[config.mk]
export PLATFORM = ihp-sg13g2
export DESIGN_NAME = multicycle_core
export DESIGN_NICKNAME = d
export VERILOG_FILES = /design/src/rtl/multicycle_core.sv
export SDC_FILE = /design/constraint.sdc
export NUM_CORES = 1
export LEC_CHECK = 0
export BUFFER_PORTS_ARGS = -buffer_cell sg13g2_buf_4
export CAP_MARGIN = 10
export CORE_MARGIN = 24
export CORE_UTILIZATION = 62
export CTS_CLUSTER_DIAMETER = 50
export DETAILED_ROUTE_END_ITERATION = 6
export PLACE_DENSITY = 0.93
export SLEW_MARGIN = 25
export SYNTH_ARGS = -nofsm -noshare
export SYNTH_HDL_FRONTEND = slang
export SYNTH_SLANG_ARGS = --single-unit
[constraint.sdc]
create_clock -name clock -period 2.8 [get_ports clock]
set_clock_uncertainty 0.15 [all_clocks]
set_input_delay 0.42 -clock clock [delete_from_list [all_inputs] [get_ports clock]]
set_output_delay 0.42 -clock clock [all_outputs]
set_load 0.02 [all_outputs]
[src/rtl/multicycle_core.sv]
// Multicycle processor for the 16-bit instruction set: a control FSM drives one
// shared instruction/data memory port with a req/ready handshake.
module multicycle_core #(
    parameter int unsigned           DATA_WIDTH = 16,
    parameter int unsigned           ADDR_WIDTH = 16,
    parameter logic [ADDR_WIDTH-1:0] RESET_PC   = '0
) (
    input  logic                  clock,
    input  logic                  reset_n,
    output logic                  mem_req,
    output logic                  mem_we,
    output logic [ADDR_WIDTH-1:0] mem_addr,
    output logic [DATA_WIDTH-1:0] mem_wdata,
    input  logic [DATA_WIDTH-1:0] mem_rdata,
    input  logic                  mem_ready,
    output logic [ADDR_WIDTH-1:0] pc,
    output logic                  retired,
    output logic                  halted,
    output logic                  illegal
);

    typedef enum logic [2:0] {
        ST_START,
        ST_FETCH,
        ST_DECODE,
        ST_EXECUTE,
        ST_MEMORY,
        ST_WRITEBACK,
        ST_HALT
    } state_e;

    localparam logic [3:0] OP_RTYPE = 4'b0000;
    localparam logic [3:0] OP_ADDI  = 4'b0001;
    localparam logic [3:0] OP_LW    = 4'b0010;
    localparam logic [3:0] OP_SW    = 4'b0011;
    localparam logic [3:0] OP_BEQ   = 4'b0100;
    localparam logic [3:0] OP_BNE   = 4'b0101;
    localparam logic [3:0] OP_J     = 4'b0110;
    localparam logic [3:0] OP_HALT  = 4'b1111;
    localparam logic [2:0] FN_NOP   = 3'b111;

    state_e                state_q, state_d;
    logic [ADDR_WIDTH-1:0] pc_q, pc_d;
    logic [15:0]           ir_q, ir_d;
    logic [DATA_WIDTH-1:0] a_q, a_d;
    logic [DATA_WIDTH-1:0] b_q, b_d;
    logic [DATA_WIDTH-1:0] alu_q, alu_d;
    logic [DATA_WIDTH-1:0] mdr_q, mdr_d;
    logic                  illegal_q, illegal_d;
    logic [DATA_WIDTH-1:0] rf_q [8];

    logic                  rf_we;
    logic [2:0]            rf_waddr;
    logic [DATA_WIDTH-1:0] rf_wdata;

    logic [3:0]            opcode;
    logic [2:0]            rs, rt, rd, funct;
    logic [DATA_WIDTH-1:0] imm_data;
    logic [ADDR_WIDTH-1:0] imm_addr;
    logic [ADDR_WIDTH-1:0] data_addr;

    assign opcode    = ir_q[15:12];
    assign rs        = ir_q[11:9];
    assign rt        = ir_q[8:6];
    assign rd        = ir_q[5:3];
    assign funct     = ir_q[2:0];
    assign imm_data  = DATA_WIDTH'($signed(ir_q[5:0]));
    assign imm_addr  = ADDR_WIDTH'($signed(ir_q[5:0]));
    assign data_addr = ADDR_WIDTH'(alu_q);

    assign pc      = pc_q;
    assign halted  = (state_q == ST_HALT);
    assign illegal = illegal_q;

    function automatic logic [DATA_WIDTH-1:0] alu_op(input logic [2:0]            f,
                                                     input logic [DATA_WIDTH-1:0] x,
                                                     input logic [DATA_WIDTH-1:0] y);
        case (f)
            3'b000:  return x + y;
            3'b001:  return x - y;
            3'b010:  return x & y;
            3'b011:  return x | y;
            3'b100:  return x ^ y;
            3'b101:  return ~(x | y);
            3'b110:  return {{(DATA_WIDTH-1){1'b0}}, ($signed(x) < $signed(y))};
            default: return '0;
        endcase
    endfunction

    // NOTE: every signal assigned below gets a default first, so no path can infer a latch.
    always_comb begin
        state_d   = state_q;
        pc_d      = pc_q;
        ir_d      = ir_q;
        a_d       = a_q;
        b_d       = b_q;
        alu_d     = alu_q;
        mdr_d     = mdr_q;
        illegal_d = illegal_q;
        rf_we     = 1'b0;
        rf_waddr  = '0;
        rf_wdata  = '0;
        mem_req   = 1'b0;
        mem_we    = 1'b0;
        mem_addr  = '0;
        mem_wdata = '0;
        retired   = 1'b0;

        case (state_q)
            ST_START: state_d = ST_FETCH;

            ST_FETCH: begin
                mem_req  = 1'b1;
                mem_addr = pc_q;
                if (mem_ready) begin
                    ir_d    = mem_rdata[15:0];
                    pc_d    = pc_q + ADDR_WIDTH'(1);
                    state_d = ST_DECODE;
                end
            end

            // r0 is never written, so it reads back as its reset value of zero.
            ST_DECODE: begin
                a_d = rf_q[rs];
                b_d = rf_q[rt];
                case (opcode)
                    OP_HALT: state_d = ST_HALT;
                    OP_RTYPE, OP_ADDI, OP_LW, OP_SW, OP_BEQ, OP_BNE, OP_J:
                        state_d = ST_EXECUTE;
                    default: begin
                        illegal_d = 1'b1;
                        state_d   = ST_HALT;
                    end
                endcase
            end

            ST_EXECUTE: begin
                case (opcode)
                    OP_RTYPE: begin
                        alu_d   = alu_op(funct, a_q, b_q);
                        state_d = ST_WRITEBACK;
                    end
                    OP_ADDI: begin
                        alu_d   = a_q + imm_data;
                        state_d = ST_WRITEBACK;
                    end
                    OP_LW, OP_SW: begin
                        alu_d   = a_q + imm_data;
                        state_d = ST_MEMORY;
                    end
                    OP_BEQ, OP_BNE: begin
                        if ((a_q == b_q) == (opcode == OP_BEQ))
                            pc_d = pc_q + imm_addr;
                        retired = 1'b1;
                        state_d = ST_FETCH;
                    end
                    OP_J: begin
                        pc_d    = (pc_q & ~ADDR_WIDTH'(12'hFFF)) | ADDR_WIDTH'(ir_q[11:0]);
                        retired = 1'b1;
                        state_d = ST_FETCH;
                    end
                    default: state_d = ST_HALT;
                endcase
            end

            ST_MEMORY: begin
                mem_req   = 1'b1;
                mem_we    = (opcode == OP_SW);
                mem_addr  = data_addr;
                mem_wdata = b_q;
                if (mem_ready) begin
                    if (opcode == OP_SW) begin
                        retired = 1'b1;
                        state_d = ST_FETCH;
                    end else begin
                        mdr_d   = mem_rdata;
                        state_d = ST_WRITEBACK;
                    end
                end
            end

            ST_WRITEBACK: begin
                retired = 1'b1;
                state_d = ST_FETCH;
                case (opcode)
                    OP_RTYPE: begin
                        rf_we    = (funct != FN_NOP);
                        rf_waddr = rd;
                        rf_wdata = alu_q;
                    end
                    OP_ADDI: begin
                        rf_we    = 1'b1;
                        rf_waddr = rt;
                        rf_wdata = alu_q;
                    end
                    default: begin
                        rf_we    = 1'b1;
                        rf_waddr = rt;
                        rf_wdata = mdr_q;
                    end
                endcase
            end

            ST_HALT: state_d = ST_HALT;

            default: state_d = ST_START;
        endcase
    end

    // NOTE: the register file must power up as all zeros, so it is built from
    // resettable flops rather than an inferred RAM.
    always_ff @(posedge clock or negedge reset_n) begin
        if (!reset_n) begin
            state_q   <= ST_START;
            pc_q      <= RESET_PC;
            ir_q      <= '0;
            a_q       <= '0;
            b_q       <= '0;
            alu_q     <= '0;
            mdr_q     <= '0;
            illegal_q <= 1'b0;
            for (int i = 0; i < 8; i++) rf_q[i] <= '0;
        end else begin
            state_q   <= state_d;
            pc_q      <= pc_d;
            ir_q      <= ir_d;
            a_q       <= a_d;
            b_q       <= b_d;
            alu_q     <= alu_d;
            mdr_q     <= mdr_d;
            illegal_q <= illegal_d;
            if (rf_we && (rf_waddr != 3'd0)) rf_q[rf_waddr] <= rf_wdata;
        end
    end

endmodule

# Word-level counts from Yosys, hierarchy flattened
# Index checks and enable logic that the tools add are counted.
[classes]
addsub = 5
order_cmp = 5
n_eq_ne = 26
muxes = 35
bitwise = 10
reduce_logical = 23
[op_table]
columns = ["cell", "n"]
rows = [
  ["$mux 16", 10],
  ["$bwmux 128", 1],
  ["$pmux 16 s2", 4],
  ["$pmux 16 s7", 1],
  ["$bmux 16 s3", 2],
  ["$add 16x16->16", 3],
  ["$demux 16 s3", 1],
  ["$eq 3x3->1 const B", 6],
  ["$mux 3", 6],
  ["$pmux 3 s6", 1],
  ["$add 16x1->16 const B", 1],
  ["$and 16x16->16", 1],
  ["$eq 16x16->1", 1],
  ["$lt 16x16->1", 1],
  ["$not 16->16", 1],
  ["$or 16x12->16", 1],
  ["$or 16x16->16", 1],
  ["$sub 16x16->16", 1],
  ["$xor 16x16->16", 1],
  ["$eq 3x2->1 const B", 4],
  ["$eq 4x3->1 const B", 3],
  ["$ge 4x4->1 const B", 3],
  ["$not 3->4", 3],
  ["$reduce_or 2->1", 5],
  ["other kinds (24)", 42],
]
[totals]
reg_bits = 228
in_bits = 19
out_inout_bits = 53
word_cells = 120

# Logic depth before layout (Yosys ltp)
# Gate-level depths: netlist (run 1).
[depth]
depth_word = 9
depth_mapped = 16
depth_no_buf = 11

# Least setup slack after synthesis (run 1)
# Ideal clock, no wire load.
[synth_timing]
kind = "register to register"
from = "reg b_q[0]"
to = "reg alu_q[12]"
setup_ns = 0.138
arrival_time_ns = 1.780
required_ns = 2.512
slack_ns = 0.732
stages_incl_launch_ff = 16
n_path_buf = 4
period_less_slack_ns = 2.068
cell_sequence = "dfrbpq_1 -> buf_16 -> a21o_1 -> a221oi_1 -> o21ai_1 -> buf_4 -> a21o_1 -> and4_2 -> buf_8 -> o21ai_1 -> buf_8 -> nand3_1 -> a21o_2 -> mux2_1 -> xor2_1 -> a221oi_1"
[synth_between]
elab_chain_cells = 3
word_cells_on_any_way = 4
cone_classes = "add/sub: 2; mux: 2"
[synth_rtl]
columns = ["element", "line", "rtl"]
rows = [
  ["from (decl)", "46", "logic [DATA_WIDTH-1:0] b_q, b_d;"],
  ["from (signal assigned)", "218", "b_q <= '0;"],
  ["from (signal assigned)", "228", "b_q <= b_d;"],
  ["$sub 16x16->16 / $add 16x16->16 (equally long branches)", "80, 79", ""],
  ["$pmux 16 s7 *", "78", "case (f)"],
  ["$pmux 16 s2 *", "138", "case (opcode)"],
  ["to (signal assigned)", "229", "alu_q <= alu_d;"],
  ["to (decl)", "47", "logic [DATA_WIDTH-1:0] alu_q, alu_d;"],
]
# Every way passes the cells marked *; elsewhere a longest branch is shown, timed or not.
# A chain may end at the register's enable or synchronous reset.

# Final worst setup path (run 1)
[layout_timing]
from = "reg ir_q[15]"
to = "reg rf_q[66] (netlist bit)"
[layout_between]
elab_chain_cells = 9
word_cells_on_any_way = 18
cone_classes = "order compare: 2; eq/ne: 1; mux: 9; bitwise: 1; reduce/logical: 5"
[layout_rtl]
columns = ["element", "line", "rtl"]
rows = [
  ["from (decl)", "44", "logic [15:0] ir_q, ir_d;"],
  ["from (signal assigned)", "226", "ir_q <= ir_d;"],
  ["$logic_not 4->1", "185", "case (opcode)"],
  ["$mux 3", "185", ""],
  ["$mux 3", "109", "case (state_q)"],
  ["$not 3->4 (implied by the code)", "232", "if (rf_we && (rf_waddr != 3'd0)) rf_q[rf_waddr] <= rf_wdata;"],
  ["$ge 4x4->1 (implied by the code) / $lt 4x1->1 (equally long branches)", "232", ""],
  ["$logic_and 1x1->1 (implied by the code)", "232", ""],
  ["$mux 16 (implied by the code)", "232", ""],
  ["$demux 16 s3", "232", ""],
  ["$bwmux 128", "232", ""],
  ["to (signal, indexed assignment)", "232", ""],
  ["to (decl)", "50", "logic [DATA_WIDTH-1:0] rf_q [8];"],
]
# Several ways; a longest one is shown, not always the timed one.

==> impl_metrics.toml, run 1 <==
[run_status]
status = "completed"

[route]
avgViaCountPerCell = 7.83
drc_errors = 0
vias = 14100
drtIter0Drc = 1450
firstDrtPassIters = 6
wl_per_cell_microns = 36.5
drtAntennaViolNets = 0
wirelength_microns = 65900

[finish]
regArea_sq_um = 10400
multi_input_area_sq_um = 14000
fin_area_sq_um = 29000
layout.nets = 1808
syn2layout_area_growth_pct = 8.82
num_antenna_cells = 0
nFillCells = 1804
final_layout_size_suffix_gt1_share_pct = 8.04

[clock_network]
clkLatencyLatePin_ns = 0.30
h-tree-depth = 3
cts_made_buffers = 40
cts_max_path_buffers = 3
cts_tree = "done"
cts.clk_slew.worst_paths_ns = 0.02
cts_setup_buffers = 0
root_buffer = "buf_8"
clock_sinks = 212

[power_and_ir_drop]
ir_drop_mv = 5.59
power_density_nw_per_um2 = 250
leakagePower_nw = 1060

[logic_synthesis]
ys.flop_type = "dfrbpq_1"
synthDominantCellAreaShare_pct = 38.9
synth.ff_latch_count = 212
syn_inst = 1693
yosys.area.top_type = "dfrbpq_1"
ys_top_cells_by_area = "dfrbpq_1 39%, mux2_1 13%, o21ai_1 5.4%, mux4_1 4.6%, nand2_1 4.5%"
netlist_area_sq_um = 26700
seq_area_frac_synth_pct = 38.9
synth_nets = 1712
avgSynthCellArea_sq_um = 15.8
synth_cell_types = 39
ys_warn_count = 1

[die]
die_h_microns = 255
die_w_microns = 255
start_util_pct = 63.0
tapCellCount = 0
rows = 54
die_area_sq_um = 65200
coreArea_sq_um = 42300
io_pins = 72

[global_route]
metal4_usage_pct = 1.85
use_metal2_pct = 32.8
antenna_found_initial = 0
grt_pass1_wl_microns = 99200
grt_pass1_vias = 13100
gr-total-overflow = 0
busiest_layer = "Metal2"
grt_max_degree = 9
gr-usage-all-layers_pct = 13.1
grtUsagemetal3_pct = 19.2

[critical_path]
r2r-end = "rf_q[66]"
rr_worst_depth = 9
startpoint = "ir_q[15]"
end_kind = "flip-flop"
cp_cell_sequence = "nor2_1 -> nand2_1 -> nor2_1 -> nand2_1 -> or2_1 -> a21oi_1 -> nand3_1 -> buf_2 -> mux2_1"
r2r-start = "ir_q[15]"
r2r_slack_ns = 0.29
critPathSlowestCell = "nand3_1"
crit_required_ns = 2.82
crit_type = "flip-flop to flip-flop"
cp-start-kind = "flip-flop"
crit_fanout = 7
critPathCapture = "rf_q[66]"
max_stage_delay_ns = 0.50
crit_arrival_ns = 2.53

[timing]
min_period_ns = 2.51
setup_viol = 0
rsz0062_at_grt = "no"
drv_slew = 0
worstMarginPinSlew_ns = 0.526
finalCritPeriodShare_pct = 89.8
fmax_mhz = 398
setup_ws_ns = 0.285
slew_headroom_pct = 79.0
hold_violations = 0
tns_ns = 0
fanout_violations = 0

[placement]
dpl.hpwl_microns = 48600
gp_congestion = 0.550
dpl-instance-area_sq_um = 27100
post-place-ws_ns = 0.490
port_buffers = 71

[job]
maxCapViolCount = 0

[worst_hold_path]
min_path_type = "flip-flop to flip-flop"
kinds of logic after synthesis:
group | count (synthesis) | share of synthesized area (%)
compound gates | 411 | 15.5
simple gates | 539 | 17.0
buf+inv | 260 | 8.45
xor+xnor | 52 | 2.83
mux | 219 | 17.3
flops | 212 | 38.9
final cells by class:
type	count	area share, %
flip-flops and latches	212	35.8
clock inverters	9	0.206
repair buffers	261	8.35
inverters	53	1.01
multi-input cells	1221	48.4
clock buffers	47	6.30
registers in the layout (all words and copies together), names as in the netlist:
signal and cells:
a_q 16, alu_q 16, b_q 16, illegal 1, ir_q 16, mdr_q 16, pc 16, rf_q 112
state_q 3
power breakdown:
| part | internal, W | switching, W |
|---|---|---|
| combinational | 0.0000205 | 0.0000513 |
| clock | 0.00209 | 0.00101 |
| sequential | 0.00407 | 0 |
| total | 0.00618 | 0.00106 |
layout by cell type, fill, tap and decap left out, drive strengths merged:
| master | count |
|---|---|
| a21oi | 130 |
| inv | 62 |
| xnor2 | 33 |
| nor2 | 142 |
| nand2b | 29 |
| or3 | 4 |
| a21o | 29 |
| xor2 | 19 |
| nand4 | 13 |
| nor2b | 26 |
| mux4 | 32 |
| a221oi | 29 |
| or4 | 2 |
| and4 | 4 |
| buf | 308 |
| and2 | 28 |
| a22oi | 65 |
| nor3 | 39 |
| dfrbpq | 212 |
| nand3b | 8 |
| nor4 | 8 |
| nand2 | 165 |
| or2 | 20 |
| and3 | 9 |
| o21ai | 158 |
| nand3 | 42 |
| mux2 | 187 |
metal layers:
layer,up-vias,wire [microns]
Metal5,-,421
Metal1,6317,-
Metal2,6581,29800
Metal3,1169,27700
Metal4,53,7940
synthesized netlist by cell type (3+ instances only):
cell type	number
o21ai_1	158
nor4_1	6
nor3_1	38
a221oi_1	29
a22oi_1	65
nand3_1	42
inv_1	51
and2_1	28
xnor2_1	33
or3_1	4
nand4_1	13
a21o_1	28
or2_1	20
mux4_1	32
a21oi_1	125
mux2_1	187
nor2_1	138
and4_1	3
buf_4	21
and3_1	8
a21oi_2	5
nand3b_1	8
nand2b_1	29
xor2_1	19
buf_8	9
nor2b_1	26
nor2_2	4
buf_1	129
buf_2	46
dfrbpq_1	212
nand2_1	165
worst min path at each step:
| stage | to | from | slack [ns] | depth (start not counted) |
|---|---|---|---|---|
| 3_3_place_gp | illegal | illegal | 0.13 | 2 |
| 4_1_cts | ir_q[13] | mem_rdata[13] | 0.13 | 3 |
| 6_report | illegal | illegal | 0.14 | 2 |
| 3_5_place_dp | illegal | illegal | 0.13 | 2 |
| 2_1_floorplan | alu_q[3] | alu_q[3] | 0.12 | 2 |
| 5_1_grt | ir_q[1] | mem_rdata[1] | 0.13 | 3 |
worst max-delay path, delay by kind of cell (launching register included):
| family | cells | cell delay, ns |
|---|---|---|
| buffers and inverters | 1 | 0.28 |
| AO/OA/AOI/OAI | 1 | 0.19 |
| AND/OR/NAND/NOR | 6 | 1.37 |
| flip-flops | 1 | 0.22 |
| multiplexers | 1 | 0.17 |
per-stage QoR:
step                power [W]  instances  util, %  hold slack (ns)
CTS                   0.00722       1803     68.6            0.134
global placement      0.00417       1747     64.1            0.131
finish                0.00724       1803     68.6            0.143
detailed placement    0.00418       1747     64.1            0.126
global route          0.00734       1803     68.6            0.133
floorplan             0.00411       1693        -            0.123
repair_timing:
| item | in CTS | in global routing |
|---|---|---|
| setup endpoints to repair | 0 | 1 |
| gates resized for setup | 0 | 1 |
| hold buffers | 0 | 0 |
(Power assumes the default switching activity.)
==> run 2: changes to the inputs <==
- PLACE_DENSITY: 0.93 -> 0.82
==> run 2 against run 1 <==
Net effect: sequential share of layout area fell by 0.59 points; fmax grew 0.13%; power grew 8.0%; sequential power is essentially flat; hold slack lost 0.016 ns; global-route usage shrank 0.62 points; final cell count up 0.94%; wire length decreased by 4.8%; utilization up 1.1 points; via count is 4.1% lower; cell area increased by 1.7%.
==> impl_metrics.toml, run 2 (synthesis results as in run 1) <==
[critical_path]
crit_fanout = 7
cp-start-kind = "flip-flop"
crit_arrival_ns = 2.53
r2r_slack_ns = 0.29
crit_required_ns = 2.81
max_stage_delay_ns = 0.30
path_common_cell = "o21ai_1"
critPathSlowestCell = "o21ai_1"
end_kind = "flip-flop"
cp_cell_sequence = "buf_1 -> a21o_1 -> a221oi_1 -> o21ai_1 -> a21o_1 -> and4_2 -> o21ai_1 -> nand4_1 -> nand3_1 -> o21ai_1 -> a22oi_1 -> o21ai_1"
crit_type = "flip-flop to flip-flop"

[finish]
final_cell_mix = "212 x dfrbpq_1, 195 x buf_1, 187 x mux2_1"
final_layout_size_suffix_gt1_share_pct = 8.41
largest_reg_flops = 112
num_antenna_cells = 0
syn2layout_area_growth_pct = 10.6
top_register = "rf_q"
mostFrequentLayoutCell = "dfrbpq_1"
layout.nets = 1819

[timing]
rsz0062_at_grt = "no"
fanout_violations = 0
min_period_ns = 2.51
setup_viol = 0
tns_ns = 0
hold_slack_ns = 0.127
finalCritPeriodShare_pct = 89.7
fmax_mhz = 398
hold_violations = 0
worstMarginPinSlew_ns = 0.441
slew_headroom_pct = 82.4
drv_slew = 0

[route]
wl_per_cell_microns = 34.5
drc_errors = 0
wirelength_microns = 62700
firstDrtPassIters = 7
vias = 13500
drtAntennaViolNets = 0
drtIter0Drc = 1268
avgViaCountPerCell = 7.44

[die]
io_pins = 72
die_h_microns = 255
die_w_microns = 255
tapCellCount = 0
die_area_sq_um = 65200
start_util_pct = 63.0
coreArea_sq_um = 42300
rows = 54

[global_route]
antenna_found_initial = 0
gr-usage-all-layers_pct = 12.4
grt_pass1_wl_microns = 94500
gr-total-overflow = 0
grt_max_degree = 9
grt_pass1_vias = 12900

[clock_network]
cts_max_path_buffers = 3
cts_hold_repair.buffers = 0
cts.clk_slew.worst_paths_ns = 0.02
clock_sinks = 212
clkLatencyLatePin_ns = 0.31
h-tree-depth = 3
root_buffer = "buf_8"
cts_tree = "done"
cts_made_buffers = 44
cts_setup_buffers = 0
post_cts_resized = 0

[worst_hold_path]
min_path_type = "primary input to flip-flop"

[run_status]
status = "completed"

[placement]
gp_congestion = 0.553
port_buffers = 71
dpl.hpwl_microns = 47600

[power_and_ir_drop]
ir_drop_mv = 3.25
leakagePower_nw = 1010
power_density_nw_per_um2 = 265

[job]
maxCapViolCount = 0
[run 2: cell count changes in the layout (fill, tap and decap cells not counted), sizes merged]
cell / previous run / this run
buf: 308 / 325
[run 2: power breakdown]
group | internal [W] | total, W | switching (W)
clock network | 0.00258 | 0.00368 | 0.00111
registers | 0.00407 | 0.00407 | 0
logic | 0.0000194 | 0.0000695 | 0.0000499
total | 0.00667 | 0.00783 | 0.00116
[run 2: path summary, 6_finish.rpt]
path,end,from,depth (start not counted)
max,alu_q[15],a_q[0],12
max in group asynchronous,rf_q[4],reset_n,4
min in group asynchronous,rf_q[59],reset_n,2
max reg2reg,alu_q[15],a_q[0],12
min reg2reg,illegal,illegal,2
min,ir_q[4],mem_rdata[4],3
[run 2: layout make-up]
type / count / area (sq um)
fillers: 1912 / 12800
clock buffers: 57 / 2260
clock inverters: 9 / 74.4
inverters: 53 / 292
flip-flops and latches: 212 / 10400
repair buffers: 268 / 2460
multi-input cells: 1221 / 14000
[run 2: stage by stage]
stage	util, %	area (sq um)	power, W	setup slack, ns	instances
CTS	69.7	29500	0.00782	0.356	1820
detailed placement	64.2	27200	0.00417	0.467	1754
global placement	64.2	27200	0.00417	0.526	1754
global route	69.7	29500	0.00794	0.160	1820
floorplan	-	26700	0.00411	0.732	1693
finish	69.7	29500	0.00783	0.288	1820
[run 2: worst max-delay path: cells and delay by family (launching register included)]
family / cells / cell delay, ns
and+or+nand+nor: 3 / 0.53
AOI/OAI and AO/OA: 8 / 1.32
buffers and inverters: 1 / 0.16
DFF: 1 / 0.21
[run 2: per-layer routing]
layer | vias up | global-route usage (%) | wire length (microns)
Metal1 | 6348 | - | -
Metal2 | 6371 | 31.2 | 30100
Metal3 | 801 | 19.0 | 27200
Metal4 | 26 | 1.03 | 5330
Metal5 | - | 0 | 154
